$ cat src/rtl/lsu_pkg.sv
// Shared definitions for the wide load/store unit.
//   - access size encodings and FSM state type
//   - size_bytes   : access size in bytes (1,2,4,8)
//   - beat_count   : number of bus beats an access needs on a given bus
//   - is_misaligned: alignment check, including dword on a 32-bit core
package lsu_pkg;

    localparam logic [1:0] SZ_B = 2'b00;
    localparam logic [1:0] SZ_H = 2'b01;
    localparam logic [1:0] SZ_W = 2'b10;
    localparam logic [1:0] SZ_D = 2'b11;

    // Wide enough for up to 8 beats (64-bit data on an 8-bit bus).
    localparam int CNT_W = 4;

    typedef enum logic {
        S_IDLE   = 1'b0,
        S_ACTIVE = 1'b1
    } lsu_state_t;

    function automatic logic [3:0] size_bytes(input logic [1:0] size);
        return 4'd1 << size;
    endfunction

    // lane_bits = log2(bus bytes). Accesses no wider than the bus take one beat.
    function automatic logic [CNT_W-1:0] beat_count(input logic [1:0] size, input int lane_bits);
        if (int'(size) > lane_bits)
            return CNT_W'(1) << (int'(size) - lane_bits);
        return CNT_W'(1);
    endfunction

    // A dword access has no meaning on a 32-bit core and is rejected as misaligned.
    function automatic logic is_misaligned(input logic [1:0] size, input logic [2:0] addr_lo,
                                           input logic xlen64);
        logic [2:0] mask;
        mask = 3'((4'd1 << size) - 4'd1);
        return ((addr_lo & mask) != 3'd0) || ((size == SZ_D) && !xlen64);
    endfunction

endpackage

$ cat src/rtl/lsu_lane_align.sv
// Combinational data steering between register width and bus lanes.
// Ports:
//   i_size, i_signed : latched access size and load signedness
//   i_off            : byte offset of the access inside a bus word
//   i_beat           : index of the beat currently being issued
//   i_sdat           : latched store data (register width)
//   o_wdat, o_sel    : store beat data and lane select (ungated)
//   i_ldat           : assembled raw load data (beat k in slot k)
//   o_ldat           : lane-extracted, zero/sign-extended load result
module lsu_lane_align
    import lsu_pkg::*;
#(
    parameter int XLEN  = 64,
    parameter int BUS_W = 16,
    parameter int BB    = BUS_W / 8,
    parameter int LB    = $clog2(BUS_W / 8)
) (
    input  logic [1:0]       i_size,
    input  logic             i_signed,
    input  logic [LB-1:0]    i_off,
    input  logic [CNT_W-1:0] i_beat,
    input  logic [XLEN-1:0]  i_sdat,
    output logic [BUS_W-1:0] o_wdat,
    output logic [BB-1:0]    o_sel,
    input  logic [XLEN-1:0]  i_ldat,
    output logic [XLEN-1:0]  o_ldat
);

    logic [3:0]       w_nb;
    logic             w_narrow;
    logic [2:0]       w_nbm1;
    logic [7:0]       w_lanes;
    logic [BUS_W-1:0] w_rep;
    logic [BUS_W-1:0] w_slice;
    logic [XLEN-1:0]  w_shift;
    logic [6:0]       w_nbits;
    logic             w_sign;

    assign w_nb     = size_bytes(i_size);
    assign w_narrow = int'(w_nb) < BB;
    assign w_nbm1   = 3'(w_nb - 4'd1);
    assign w_lanes  = 8'((9'd1 << w_nb) - 9'd1);

    // Narrow store: bus byte lane gi carries store byte (gi mod NB), so the
    // addressed lanes always see the right bytes whatever the offset.
    genvar gi;
    for (gi = 0; gi < BB; gi++) begin : g_rep
        assign w_rep[gi*8 +: 8] = i_sdat[{3'(gi) & w_nbm1, 3'b000} +: 8];
    end

    assign w_slice = BUS_W'(i_sdat >> (int'(i_beat) * BUS_W));
    assign o_wdat  = w_narrow ? w_rep : w_slice;
    assign o_sel   = w_narrow ? (BB'(w_lanes) << i_off) : {BB{1'b1}};

    // Aligned wide accesses have i_off = 0, so one shift serves both cases.
    assign w_shift = i_ldat >> {i_off, 3'b000};
    assign w_nbits = 7'(w_nb) << 3;

    always_comb begin
        case (i_size)
            SZ_B:    w_sign = w_shift[7];
            SZ_H:    w_sign = w_shift[15];
            SZ_W:    w_sign = w_shift[31];
            default: w_sign = w_shift[XLEN-1];
        endcase
    end

    for (gi = 0; gi < XLEN; gi++) begin : g_ext
        assign o_ldat[gi] = (gi < int'(w_nbits)) ? w_shift[gi] : (i_signed & w_sign);
    end

endmodule

$ cat src/rtl/lsu_wide.sv
// Load/store unit: splits one register-width access into Wishbone B.4
// pipelined beats, assembles and extends load data, rejects misaligned
// requests, terminates on bus error and forwards non-memory results.
// Ports:
//   clk_i, reset_i               : clock, synchronous active-high reset
//   req_i, nomem_i, we_i, size_i : request, pass-through, store, size
//   signed_i, addr_i, dat_i      : load signedness, byte address, store data
//   busy_o, rwe_o, dat_o         : busy, completion pulse, load result
//   misal_o, buserr_o            : misalignment / bus-error pulses
//   wbm*_o / wbm*_i              : Wishbone pipelined master port
module lsu_wide
    import lsu_pkg::*;
#(
    parameter int XLEN  = 64,
    parameter int BUS_W = 16,
    parameter int AW    = 64
) (
    input  logic               clk_i,
    input  logic               reset_i,
    input  logic               req_i,
    input  logic               nomem_i,
    input  logic               we_i,
    input  logic [1:0]         size_i,
    input  logic               signed_i,
    input  logic [AW-1:0]      addr_i,
    input  logic [XLEN-1:0]    dat_i,
    output logic               busy_o,
    output logic               rwe_o,
    output logic [XLEN-1:0]    dat_o,
    output logic               misal_o,
    output logic               buserr_o,
    output logic [AW-1:0]      wbmadr_o,
    output logic [BUS_W-1:0]   wbmdat_o,
    output logic               wbmwe_o,
    output logic               wbmstb_o,
    output logic               wbmcyc_o,
    output logic [BUS_W/8-1:0] wbmsel_o,
    input  logic               wbmstall_i,
    input  logic               wbmack_i,
    input  logic               wbmerr_i,
    input  logic [BUS_W-1:0]   wbmdat_i
);

    localparam int BB   = BUS_W / 8;
    localparam int LB   = $clog2(BB);
    localparam int MAXB = XLEN / BUS_W;

    lsu_state_t       r_state;
    logic [AW-1:0]    r_addr;
    logic [1:0]       r_size;
    logic             r_we;
    logic             r_signed;
    logic [XLEN-1:0]  r_sdat;
    logic [XLEN-1:0]  r_buf;
    logic [XLEN-1:0]  r_dat;
    logic [CNT_W-1:0] r_beats;
    logic [CNT_W-1:0] r_issued;
    logic [CNT_W-1:0] r_acked;
    logic             r_rwe;
    logic             r_misal;
    logic             r_buserr;

    logic             w_active;
    logic             w_misal;
    logic             w_stb;
    logic             w_issue;
    logic             w_ack;
    logic             w_last;
    logic             w_err;
    logic [AW-1:0]    w_base;
    logic [XLEN-1:0]  w_buf_next;
    logic [BUS_W-1:0] w_wdat;
    logic [BB-1:0]    w_sel;
    logic [XLEN-1:0]  w_ld;

    assign w_active = (r_state == S_ACTIVE);
    assign w_misal  = is_misaligned(size_i, addr_i[2:0], XLEN == 64);
    assign w_stb    = w_active && (r_issued < r_beats);
    assign w_issue  = w_stb && !wbmstall_i;
    // Acks with nothing outstanding are stray and ignored.
    assign w_ack    = w_active && wbmack_i && (r_acked != r_issued);
    assign w_last   = w_ack && (r_acked == r_beats - CNT_W'(1));
    assign w_err    = w_active && wbmerr_i;

    // The issue counter only moves on an unstalled strobe, so the address holds.
    assign w_base   = {r_addr[AW-1:LB], {LB{1'b0}}};
    assign wbmadr_o = w_base + (AW'(r_issued) << LB);

    // Raw load buffer with the current acked beat merged into its slot, so
    // the final beat is visible to the extender in the completing cycle.
    genvar gi;
    for (gi = 0; gi < MAXB; gi++) begin : g_slot
        assign w_buf_next[gi*BUS_W +: BUS_W] = (r_acked == CNT_W'(gi)) ? wbmdat_i
                                                                       : r_buf[gi*BUS_W +: BUS_W];
    end

    lsu_lane_align #(
        .XLEN  (XLEN),
        .BUS_W (BUS_W)
    ) u_align (
        .i_size   (r_size),
        .i_signed (r_signed),
        .i_off    (r_addr[LB-1:0]),
        .i_beat   (r_issued),
        .i_sdat   (r_sdat),
        .o_wdat   (w_wdat),
        .o_sel    (w_sel),
        .i_ldat   (w_buf_next),
        .o_ldat   (w_ld)
    );

    always_ff @(posedge clk_i) begin
        if (reset_i) begin
            r_state  <= S_IDLE;
            r_addr   <= '0;
            r_size   <= SZ_B;
            r_we     <= 1'b0;
            r_signed <= 1'b0;
            r_sdat   <= '0;
            r_buf    <= '0;
            r_dat    <= '0;
            r_beats  <= '0;
            r_issued <= '0;
            r_acked  <= '0;
            r_rwe    <= 1'b0;
            r_misal  <= 1'b0;
            r_buserr <= 1'b0;
        end else begin
            r_rwe    <= 1'b0;
            r_misal  <= 1'b0;
            r_buserr <= 1'b0;
            case (r_state)
                S_IDLE: begin
                    if (nomem_i) begin
                        r_dat <= XLEN'(addr_i);
                        r_rwe <= 1'b1;
                    end else if (req_i) begin
                        if (w_misal) begin
                            r_misal <= 1'b1;
                        end else begin
                            r_state  <= S_ACTIVE;
                            r_addr   <= addr_i;
                            r_size   <= size_i;
                            r_we     <= we_i;
                            r_signed <= signed_i;
                            r_sdat   <= dat_i;
                            r_buf    <= '0;
                            r_beats  <= beat_count(size_i, LB);
                            r_issued <= '0;
                            r_acked  <= '0;
                        end
                    end
                end
                S_ACTIVE: begin
                    if (w_issue)
                        r_issued <= r_issued + CNT_W'(1);
                    // Error wins over a simultaneous ack; remaining beats are dropped.
                    if (w_err) begin
                        r_state  <= S_IDLE;
                        r_buserr <= 1'b1;
                    end else if (w_ack) begin
                        r_buf   <= w_buf_next;
                        r_acked <= r_acked + CNT_W'(1);
                        if (w_last) begin
                            r_state <= S_IDLE;
                            r_rwe   <= 1'b1;
                            if (!r_we)
                                r_dat <= w_ld;
                        end
                    end
                end
                default: r_state <= S_IDLE;
            endcase
        end
    end

    assign busy_o   = w_active;
    assign wbmcyc_o = w_active;
    assign wbmstb_o = w_stb;
    assign wbmwe_o  = w_stb & r_we;
    assign wbmsel_o = w_stb ? w_sel : '0;
    assign wbmdat_o = w_wdat;
    assign rwe_o    = r_rwe;
    assign dat_o    = r_dat;
    assign misal_o  = r_misal;
    assign buserr_o = r_buserr;

endmodule

$ cat config.mk
export PLATFORM = asap7
export DESIGN_NAME = lsu_wide
export DESIGN_NICKNAME = d
export VERILOG_FILES = /design/src/rtl/lsu_pkg.sv /design/src/rtl/lsu_lane_align.sv /design/src/rtl/lsu_wide.sv
export SDC_FILE = /design/constraint.sdc
export NUM_CORES = 1
export LEC_CHECK = 0
export ABC_AREA = 1
export BUFFER_PORTS_ARGS = -buffer_cell BUFx3_ASAP7_75t_R
export CAP_MARGIN = 20
export CORE_MARGIN = 1
export CORE_UTILIZATION = 24
export CORNER = BC
export DETAILED_ROUTE_END_ITERATION = 16
export GPL_TIMING_DRIVEN = 0
export PLACE_DENSITY = 0.49
export SLEW_MARGIN = 20
export SYNTH_ARGS = -nofsm -noshare
export SYNTH_HDL_FRONTEND = slang
export SYNTH_SLANG_ARGS = --single-unit
$ cat constraint.sdc
# times in ps, capacitances in fF
create_clock -name clk_i -period 765 [get_ports clk_i]
set_input_delay 76.5 -clock clk_i [delete_from_list [all_inputs] [get_ports clk_i]]
set_output_delay 76.5 -clock clk_i [all_outputs]
set_load 10 [all_outputs]
Word-level counts from Yosys, hierarchy flattened
Cells that the tools add are included.
{"block": "totals", "reg_bits": 276, "word_cells": 250}
{"block": "classes", "addsub": 8, "magnitude_cmp": 67, "n_eq_ne": 16, "shifts": 8, "mux": 114, "bitwise": 7, "reduce_logical": 16}
{"cell": "64-bit two-way mux", "n": 10}
{"cell": "64-bit case mux with 2 select lines", "n": 2}
{"cell": "6-bit by 7-bit < comparator with 1-bit output (first input constant)", "n": 32}
{"cell": "5-bit by 7-bit < comparator with 1-bit output (first input constant)", "n": 16}
{"cell": "1-bit two-way mux", "n": 82}
{"cell": "16-bit two-way mux", "n": 5}
{"cell": "64-bit by 5-bit adder with 64-bit output", "n": 1}
{"cell": "64-bit by 5-bit variable part select with 8-bit output", "n": 1}
{"cell": "64-bit by 4-bit >> shifter with 64-bit output", "n": 1}
{"cell": "64-bit by 8-bit >> shifter with 16-bit output", "n": 1}
{"cell": "4-bit by 7-bit < comparator with 1-bit output (first input constant)", "n": 8}
{"cell": "4-bit two-way mux", "n": 8}
{"cell": "1-bit by 32-bit left shift with 4-bit output (first input constant)", "n": 1}
{"cell": "3-bit by 7-bit < comparator with 1-bit output (first input constant)", "n": 4}
{"cell": "4-bit case mux with 2 select lines", "n": 2}
{"cell": "1-bit by 7-bit < comparator with 1-bit output (first input constant)", "n": 2}
{"cell": "2-bit by 7-bit < comparator with 1-bit output (first input constant)", "n": 2}
{"cell": "2-bit inequality test (second input constant)", "n": 6}
{"cell": "5-bit AND reduction", "n": 2}
{"cell": "4-bit by 1-bit adder with 4-bit output (second input constant)", "n": 2}
{"cell": "4-bit by 2-bit == test with 1-bit output (second input constant)", "n": 2}
{"cell": "4-bit AND reduction", "n": 2}
{"cell": "1-bit logical AND", "n": 6}
{"cell": "2-bit by 1-bit inequality test with 1-bit output (second input constant)", "n": 3}
{"cell": "29 further kinds", "n": 35}

Depth between registers and ports, before layout
Gate-level depths: netlist (run 1).
{"block": "depth", "ltp_word": 11, "ltp_mapped": 14, "mapped_depth_nobuf": 12}

Hierarchy
A second synthesis (run 1) with hierarchy kept.
{"block": "hier_totals", "hier_cells": 2362, "hier_area_um2": 269.263}
{"module": "lsu_wide", "n_inst": 1, "cells_each": 1978, "area_each_um2": 232.493, "seq_area_each_um2": 80.190}
{"module": "lsu_lane_align", "n_inst": 1, "cells_each": 384, "area_each_um2": 36.771, "seq_area_each_um2": 0.000}

Worst setup path before layout (run 1)
No wires, ideal clock.
{"block": "synth_path", "kind": "flip-flop to output port", "startpoint": "register r_issued[1]", "endpoint": "output wbmadr_o[41]", "arrival_time_ps": 284.8, "setup_slack_ps": 403.7, "path_stages_with_launch": 13, "n_path_buf": 2, "cell_sequence": "DFFHQNx1 BUFx2 INVx1 FAx1 NOR2x1 OA21x2 NAND2x1 NOR2x1 BUFx3 AND3x2 NAND2x1 OA21x2 NOR2x1"}
{"block": "synth_between", "elab_chain_len": 1}
{"element": "start: declaration", "line_no": "lsu_wide.sv:57", "text": "logic [CNT_W-1:0] r_issued;"}
{"element": "start signal: assignment", "line_no": "lsu_wide.sv:156", "text": "r_issued <= r_issued + CNT_W'(1);"}
{"element": "64-bit by 5-bit adder with 64-bit output", "line_no": "lsu_wide.sv:87", "text": "assign wbmadr_o = w_base + (AW'(r_issued) << LB);"}
{"element": "end: declaration", "line_no": "lsu_wide.sv:32", "text": "output logic [AW-1:0] wbmadr_o,"}
No other way between the ends.

Final worst setup path (run 1)
{"block": "layout_path", "startpoint": "register r_issued[1]", "endpoint": "output wbmadr_o[57]"}
Same word-level chain as after synthesis.

==> impl_metrics.yaml, run 1 <==
worst_setup_path:
  critPathCaptureType: "output pin"
  slowest_stage: "DFFHQNx1"
  crit_path_cell_trace: "BUFx2, INVx1, FAx1, NOR2x1, OA21x2, NAND2x1, NOR2x1, BUFx3, NAND2x1, NOR2x1, AO21x1, AND2x2, BUFx3"
  path_delay_family: "simple AND/OR/NAND/NOR gates"
  worstPathArrival_ps: 410
  cp-start-kind: "flop"
  crit_path_frequent_cell: "NOR2x1"
  worst_ep_required_time_ps: 689
  cp_slowest_stage_delay_ps: 47
  worst-path-max-fanout: 10
  worstSetupPathType: "reg -> out"
  cp_num_buf_inv: 4
timing:
  fin_setup_tns_ps: 0
  slew-limit-headroom_pct: 71.7
  finalCriticalPeriod_ps: 487
  worst_slew_pin_slew_ps: 90.6
  setup_slack_ps: 278
  rsz0062_at_grt: "no"
  hold_violations: 0
  finalMaxSlewViolations: 0
  setup_viol_count_final: 0
  clock_skew_ps: 6.31
  fin_crit_sh_pct: 63.6
  fmax_mhz: 2060
drt:
  antenna_left: 0
  via_count: 20040
  m4WireLength_um: 883
  avgRoutedWirePerCell_um: 3.29
  routed_via_density: 7.68
  routed_wirelength_um: 8580
  m2_length_um: 3440
  drc_errors: 0
  drt_iter0_drc: 256
  wl_m3_um: 3980
  drtPass1Iterations: 4
layout:
  area_delta_synth_final_pct: 17.7
  multi_input_area_um2: 142
  postLayoutCoreUtil_pct: 28.5
  register_area_um2: 80.2
  drive_gt1_share_pct: 43.2
  nNetsFinal: 2461
  antenna_cells: 0
  final_area_um2: 286
  n_fill_cell: 4643
global_route:
  grt_max_degree: 22
  overflow: 0
  grt_use_total_pct: 8.66
  grt_pass1_vias: 17656
  grt_pass1_wl_um: 11900
synth:
  avgSynthCellArea_um2: 0.123
  ys.flop_type: "DFFHQNx1"
  yosysMostFrequentCell: "DFFHQNx1"
  synth_top_area_share_pct: 33.0
  synth_fp_nets: 2136
  syn-cell-area_um2: 243
  ys_seq_area_share_pct: 33.0
  synth.top_cells.by_count: "DFFHQNx1 (275), OA21x2 (258), INVx1 (191)"
  ys_warn_count: 1
  synth_largest_area_cell: "DFFHQNx1"
  yosys-top-cells-area: "DFFHQNx1 (33%), OA21x2 (11%), NAND2x1 (6.7%), NOR2x1 (6.1%), OAI21x1 (6.0%)"
  synthCells: 1980
  ys_ff_latch: 275
  synth_cell_type_count: 39
  async_reset_ff_share_pct: 0
die:
  die_w_um: 33.8
  start_util_pct: 24.2
  core_area_um2: 1000
  die_area_um2: 1140
  die_h_um: 33.8
  ios: 308
  rows: 117
clock_network:
  cts_tree: "done"
  clk_pin_slew_worst_paths_ps: 17
  cts_root_buf: "BUFx8"
  cts_sinks: 275
  clk_path_buf_depth: 3
  cts_setup_buffers: 0
  clk_latency_ps: 68
  numCtsBuffers: 18
  holdBufCountCts: 0
  ctsResizeCount: 0
  ctsHtreeMaxLevel: 1
placed_design:
  hpwl_um: 7010
  preCtsSetupSlack_ps: 349
  placed_area_um2: 278
  place.gp.congestion: 0.588
  portBuffers: 305
power_and_ir_drop:
  p_clk_share_pct: 33.4
  intPower_w: 0.000969
  p_seq_share_pct: 41.8
  p_comb_share_pct: 24.8
  leakage_nw: 186
  p_sw_share_pct: 31.8
  ir_drop_v: 0.00245
  total_power_w: 0.00142
  powerDensity_nw_per_um2: 4970
  p_switching_w: 0.000452
hold_path:
  holdCritPathClass: "in -> reg"
job:
  cap_violations: 0
run_status:
  status: "completed"
-- cell type report --
cell class                 count  share of cell area (%)
buffer                       155                    4.18
clock buffer                  29                    2.50
clock inverter                 3                   0.184
inverter                     196                    3.03
multi-input combinational   1353                    49.7
sequential                   275                    28.1
tap                          293                    2.99
tie                            1                  0.0153
timing repair buffer         305                    9.34
-- logic make-up after synthesis --
| kind of cell | synth area share [%] |
|---|---|
| and+or+nand+nor | 21.4 |
| adders and majority gates | 0.192 |
| xor gates and xnor gates | 3.96 |
| other | 0.0180 |
| buffers and inverters | 8.48 |
| DFF | 33.0 |
| AOI/OAI and AO/OA | 32.9 |
-- state kept, by name, summed over array words and instances, names as in the netlist --
name	flops
r_we	1
dat_o	64
r_size	2
r_buf	64
buserr_o	1
r_sdat	64
r_issued	4
rwe_o	1
r_acked	4
misal_o	1
r_beats	3
r_signed	1
busy_o	1
r_addr	64
-- power groups by stage --
stage | Combinational [W] | Clock (W) | Sequential, W
finish | 0.000353 | 0.000474 | 0.000594
global route | 0.000365 | 0.000494 | 0.000595
CTS | 0.000354 | 0.000479 | 0.000595
detailed placement | 0.000353 | 0 | 0.000612
global placement | 0.000353 | 0 | 0.000612
floorplan | 0.000255 | 0 | 0.000609
-- per-layer routing --
layer / track usage, % / vias up / share of wire (%)
M1: - / 7301 / -
M5: 1.82 / 2 / 3.2
M4: 2.79 / 165 / 10
M3: 17.1 / 1224 / 46
M7: 0 / - / 0
M6: 0 / 0 / 0
M2: 20.5 / 11348 / 40
-- metrics by stage --
stage | hold WS, ps | std cells
after global routing | 16.9 | 2610
after floorplan | 40.1 | 1980
after CTS | 15.4 | 2610
final | 20.9 | 2610
after global placement | 42.0 | 2578
after detailed placement | 42.0 | 2578
-- path summary, 6_finish.rpt --
kind,startpoint,to,slack (ps),cells past startpoint
worst max-delay path,r_issued[1],wbmadr_o[57],278,13
worst min-delay path,addr_i[43],r_addr[43],21,2
worst max register to register,r_size[1],dat_o[20],468,10
worst min register to register,r_addr[1],r_addr[1],42,1
-- worst register-to-register path, stage by stage, from the launching register on --
cell and delay (ps):
DFFHQNx1 60, AND2x2 37, INVx1 44, AOI21x1 35, NOR2x1 14, AOI21x1 11, OAI21x1 24, BUFx6f 30
OAI21x1 13, NAND2x1 9, AOI21x1 9
-- cell usage in the layout, fill, tap and decap left out, types with 5 or more instances in the layout --
cell type  count
INVx1        191
XNOR2x2        8
DFFHQNx1     275
AND2x2        62
BUFx4f         7
AND3x1        71
OR2x2         25
NOR2x1       168
BUFx6f         5
AND5x1         9
AO21x1        68
AOI21x1      114
XOR2x2        52
BUFx3        315
OAI21x1      125
AOI22x1        7
AO221x1       16
AND4x1        17
BUFx2        140
OA21x2       258
OAI22x1       16
OA211x2       90
BUFx16f       16
AO22x1        25
NOR3x1        17
NAND2x1      187
Note: power is estimated with default switching activity, not from simulation.
==> run 2: changes to the inputs <==
--- a/config.mk
+++ b/config.mk
@@ -13,7 +13,7 @@
 export CORNER = BC
 export DETAILED_ROUTE_END_ITERATION = 16
 export GPL_TIMING_DRIVEN = 0
-export PLACE_DENSITY = 0.49
+export PLACE_DENSITY = 0.51
 export SLEW_MARGIN = 20
 export SYNTH_ARGS = -nofsm -noshare
 export SYNTH_HDL_FRONTEND = slang
==> constraint.sdc (replaced) <==
# times in ps, capacitances in fF
create_clock -name clk_i -period 400 [get_ports clk_i]
set_input_delay 40 -clock clk_i [delete_from_list [all_inputs] [get_ports clk_i]]
set_output_delay 40 -clock clk_i [all_outputs]
set_load 10 [all_outputs]
==> run 2 against run 1 <==
Net effect:
- hold slack worse by 17 ps
- cell count is 10% higher
- register-to-register slack worse by 360 ps
- clock skew is 1.4 ps higher
- critical path depth is 1 lower
- utilization is 2.0 points higher
- die area stayed put
- sequential cell count stayed put
==> impl_metrics.yaml, run 2 (synthesized netlist as in run 1, its figures left out) <==
power_and_ir_drop:
  leakage_nw: 200
  ir_drop_v: 0.00413
  powerDensity_nw_per_um2: 9110
timing:
  worst_slew_pin_slew_ps: 95.4
  finalCriticalPeriod_ps: 383
  clock_skew_ps: 7.66
  fin_crit_sh_pct: 95.7
  fmax_mhz: 2610
  hold_violations: 0
  slew-limit-headroom_pct: 70.2
  setup_viol_count_final: 0
  setup_slack_ps: 17.2
  fin_setup_tns_ps: 0
  rsz0062_at_grt: "no"
  finalMaxSlewViolations: 0
drt:
  drc_errors: 0
  via_count: 20935
  antenna_left: 0
  wl_m3_um: 4060
  drtPass1Iterations: 4
  drt_iter0_drc: 325
  routed_via_density: 7.28
  routed_wirelength_um: 8640
  m2_length_um: 3430
  avgRoutedWirePerCell_um: 3.00
  m4WireLength_um: 920
clock_network:
  clk_latency_ps: 70
  cts_tree: "done"
  ctsHtreeMaxLevel: 1
  cts_sinks: 275
  numCtsBuffers: 18
  clk_pin_slew_worst_paths_ps: 14
  clk_path_buf_depth: 3
  cts_root_buf: "BUFx8"
layout:
  nNetsFinal: 2725
  drive_gt1_share_pct: 49.3
  antenna_cells: 0
  area_delta_synth_final_pct: 25.9
  layout_common_cells: "BUFx2 (393), BUFx3 (323), DFFHQNx1 (274), OA21x2 (258), INVx1 (190)"
  mostFrequentLayoutCell: "BUFx2"
die:
  start_util_pct: 24.2
  rows: 117
  die_w_um: 33.8
  ios: 308
  core_area_um2: 1000
  die_h_um: 33.8
  die_area_um2: 1140
worst_setup_path:
  worst_ep_required_time_ps: 360
  cp-start-kind: "flop"
  critPathCaptureType: "output pin"
  worstSetupPathType: "reg -> out"
  worst-path-max-fanout: 3
  worstPathArrival_ps: 343
run_status:
  status: "completed"
placed_design:
  place.gp.congestion: 0.578
  preCtsSetupSlack_ps: 17.4
  portBuffers: 305
  hpwl_um: 6940
global_route:
  grt_max_degree: 23
  grt_pass1_vias: 18920
  grt_pass1_wl_um: 12200
  overflow: 0
  grt_use_total_pct: 8.75
job:
  cap_violations: 0
hold_path:
  holdCritPathClass: "in -> reg"
==> run 2: cell types whose count changed in the layout (fill, tap and decap cells not counted), sizes merged <==
cell,delta
BUF,+263
CKINVDC,-1
INV,+2
==> run 2: final timing paths <==
| kind | cells after the start | end | slack (ps) | startpoint |
|---|---|---|---|---|
| worst max-delay path | 12 | wbmadr_o[18] | 17 | r_addr[1] |
| worst max register to register | 10 | r_beats[0] | 106 | busy_o |
| worst min-delay path | 3 | r_sdat[3] | 4 | dat_i[3] |
| worst min register to register | 1 | r_addr[1] | 41 | r_addr[1] |
==> run 2: area by class of cell <==
cell class | count | area (um2)
clock inverters | 4 | 0.365
plain buffers | 155 | 12.1
fillers | 4753 | 697
inverters | 196 | 8.68
tie cells | 1 | 0.0437
flip-flops and latches | 275 | 80.2
multi-input cells | 1353 | 142
repair buffers | 569 | 46.1
clock buffers | 28 | 7.20
well taps | 293 | 8.54
==> run 2: worst max-delay path: stages, from the launching register on <==
cell and delay, ps:
DFFHQNx1 46, NOR2x1 19, FAx1 26, NOR2x1 14, OA21x2 25, NAND2x2 16, BUFx3 17, INVx1 12
NAND2x1 18, NOR2x1 13, AND3x1 18, XOR2x2 26, BUFx4f 18
==> run 2: routing by layer <==
| layer | share of wire, % | global-route usage (%) | vias to the layer above |
|---|---|---|---|
| M7 | 0 | 0 | - |
| M6 | 0 | 0 | 0 |
| M5 | 2.7 | 1.58 | 0 |
| M4 | 11 | 3.01 | 161 |
| M3 | 47 | 17.5 | 1275 |
| M2 | 40 | 20.5 | 11670 |
| M1 | - | - | 7829 |
==> run 2: where the power goes <==
part	switching (W)	internal, W
Combinational	0.000435	0.000297
Clock	0.000411	0.000508
Sequential	0.0000320	0.00110
Total	0.000878	0.00191
==> run 2: per-stage QoR <==
step	utilization [%]	cells	cell area (um2)	total power (W)	hold slack, ps
CTS	30.4	2868	305	0.00279	0.198
global placement	27.7	2578	278	0.00184	42.0
floorplan	-	1980	243	0.00165	40.1
finish	30.5	2874	306	0.00279	3.60
detailed placement	27.7	2578	278	0.00184	42.1
global route	30.5	2874	306	0.00285	0.400
==> run 2: repair_timing <==
action                                  CTS  global route
endpoints found under the hold margin   182             1
hold buffers                            253             1
pin swaps                                 3             4
resized for setup                         8             9
endpoints found under the setup margin   48            12
setup buffers                             5             5
==> run 3: changes to the inputs <==
--- a/config.mk
+++ b/config.mk
@@ -14,6 +14,7 @@
 export DETAILED_ROUTE_END_ITERATION = 16
 export GPL_TIMING_DRIVEN = 0
 export PLACE_DENSITY = 0.51
+export SETUP_SLACK_MARGIN = 30.0
 export SLEW_MARGIN = 20
 export SYNTH_ARGS = -nofsm -noshare
 export SYNTH_HDL_FRONTEND = slang
==> run 3 against run 2 <==
Net effect:
- clock-buffer cell count unchanged
- cell count up 0.52%
- via count up 1.1%
- wire length up 0.28%
- fmax up 3.7%
- utilization up 0.30 points
- clock skew down 0.37 ps
- sequential cell count unchanged
- sequential power about the same
- setup slack better by 14 ps
- total power up 0.19%
- first-iteration DRC count down 13%
==> impl_metrics.yaml, run 3 (synthesized netlist as in run 1, its figures left out) <==
run_status:
  status: "completed"
global_route:
  grt_pass1_vias: 18940
  grt_pass1_wl_um: 12200
  grt_use_total_pct: 8.77
  grt_max_degree: 23
  overflow: 0
clock_network:
  cts_tree: "done"
  clk_pin_slew_worst_paths_ps: 14
  clk_path_buf_depth: 3
  cts_sinks: 275
  clk_latency_ps: 70
  ctsHtreeMaxLevel: 1
  cts_root_buf: "BUFx8"
  numCtsBuffers: 18
layout:
  layout_common_cells: "BUFx2 (393), BUFx3 (319), DFFHQNx1 (274), OA21x2 (258), INVx1 (189)"
  finalNonFillerCells: 2889
  mostFrequentLayoutCell: "BUFx2"
  nNetsFinal: 2740
  area_delta_synth_final_pct: 27.1
  antenna_cells: 0
  drive_gt1_share_pct: 49.9
timing:
  fin_setup_tns_ps: 0
  clock_skew_ps: 7.29
  finalCriticalPeriod_ps: 369
  finalMaxSlewViolations: 0
  worst_slew_pin_slew_ps: 98.0
  fin_crit_sh_pct: 92.3
  hold_violations: 0
  slew-limit-headroom_pct: 69.4
  rsz0062_at_grt: "yes"
  fmax_mhz: 2710
  setup_viol_count_final: 0
die:
  core_area_um2: 1000
  die_h_um: 33.8
  die_w_um: 33.8
  start_util_pct: 24.2
  die_area_um2: 1140
  rows: 117
  ios: 308
placed_design:
  hpwl_um: 6940
  place.gp.congestion: 0.578
  dp.cells: 2578
  portBuffers: 305
worst_setup_path:
  worstSetupPathType: "reg -> out"
  critPathCaptureType: "output pin"
  cp-start-kind: "flop"
  worst-path-max-fanout: 8
  worstPathArrival_ps: 329
  worst_ep_required_time_ps: 360
drt:
  routed_wirelength_um: 8660
  antenna_left: 0
  drc_errors: 0
  via_count: 21171
  drtPass1Iterations: 4
  avgRoutedWirePerCell_um: 3.00
  drt_iter0_drc: 284
  routed_via_density: 7.33
job:
  cap_violations: 0
power_and_ir_drop:
  ir_drop_v: 0.00410
  leakage_nw: 204
  powerDensity_nw_per_um2: 9040
hold_path:
  holdCritPathClass: "in -> reg"
==> run 3: worst paths after layout <==
check | startpoint | to | slack (ps) | cells past startpoint
setup reg to reg | busy_o | r_beats[0] | 105 | 10
hold / removal | dat_i[3] | r_sdat[3] | 4 | 3
hold reg to reg | r_addr[22] | r_addr[22] | 43 | 1
setup / recovery | r_issued[1] | wbmadr_o[51] | 31 | 12
==> run 3: through the flow <==
| step | area [um2] | worst slack (ps) | hold slack (ps) | power, W | util, % |
|---|---|---|---|---|---|
| after CTS | 307 | 28.2 | 0.198 | 0.00280 | 30.6 |
| after floorplan | 243 | 75.2 | 40.1 | 0.00165 | - |
| final | 309 | 30.7 | 3.77 | 0.00279 | 30.8 |
| after detailed placement | 278 | 17.4 | 42.1 | 0.00184 | 27.7 |
| after global routing | 309 | 16.1 | 0.400 | 0.00285 | 30.8 |
| after global placement | 278 | 16.7 | 42.0 | 0.00184 | 27.7 |
==> run 3: routing by layer <==
metal / wire length, um / vias up / track usage (%) / part of all wire (%)
M4: 904 / 168 / 3.01 / 10
M7: 0 / - / 0 / 0
M1: - / 7859 / - / -
M3: 4080 / 1301 / 17.5 / 47
M6: 0 / 0 / 0 / 0
M5: 235 / 0 / 1.58 / 2.7
M2: 3440 / 11843 / 20.5 / 40
==> run 3: final cells by class <==
class / instances / area (um2)
clock buffer: 28 / 7.20
sequential: 275 / 80.2
tie: 1 / 0.0437
buffer: 155 / 12.3
timing repair buffer: 584 / 48.5
fill: 4744 / 694
multi-input combinational: 1353 / 143
clock inverter: 4 / 0.365
inverter: 196 / 8.76
tap: 293 / 8.54
==> run 3: critical path, stage by stage (launching register included) <==
cell,delay [ps]
DFFHQNx1,43
BUFx6f,16
INVx4,5
FAx1,22
NOR2x1,11
OA21x2,25
NAND2x2,14
NOR2x2,13
BUFx6f,18
AND3x4,22
AND3x4,19
XOR2x2,25
BUFx6f,16
==> run 3: power by group <==
part / internal [W] / leakage [nW] / switching, W
sequential: 0.00110 / 44.9 / 0.0000320
clock: 0.000508 / 7.35 / 0.000411
combinational: 0.000300 / 152 / 0.000436
total: 0.00191 / 204 / 0.000879
==> run 3: what timing repair did <==
item / CTS / global route
hold endpoints to repair: 182 / 1
pin swaps: 9 / 11
resized for setup: 34 / 35
setup buffers: 14 / 11
hold buffers: 253 / 1
setup endpoints to repair: 55 / 30
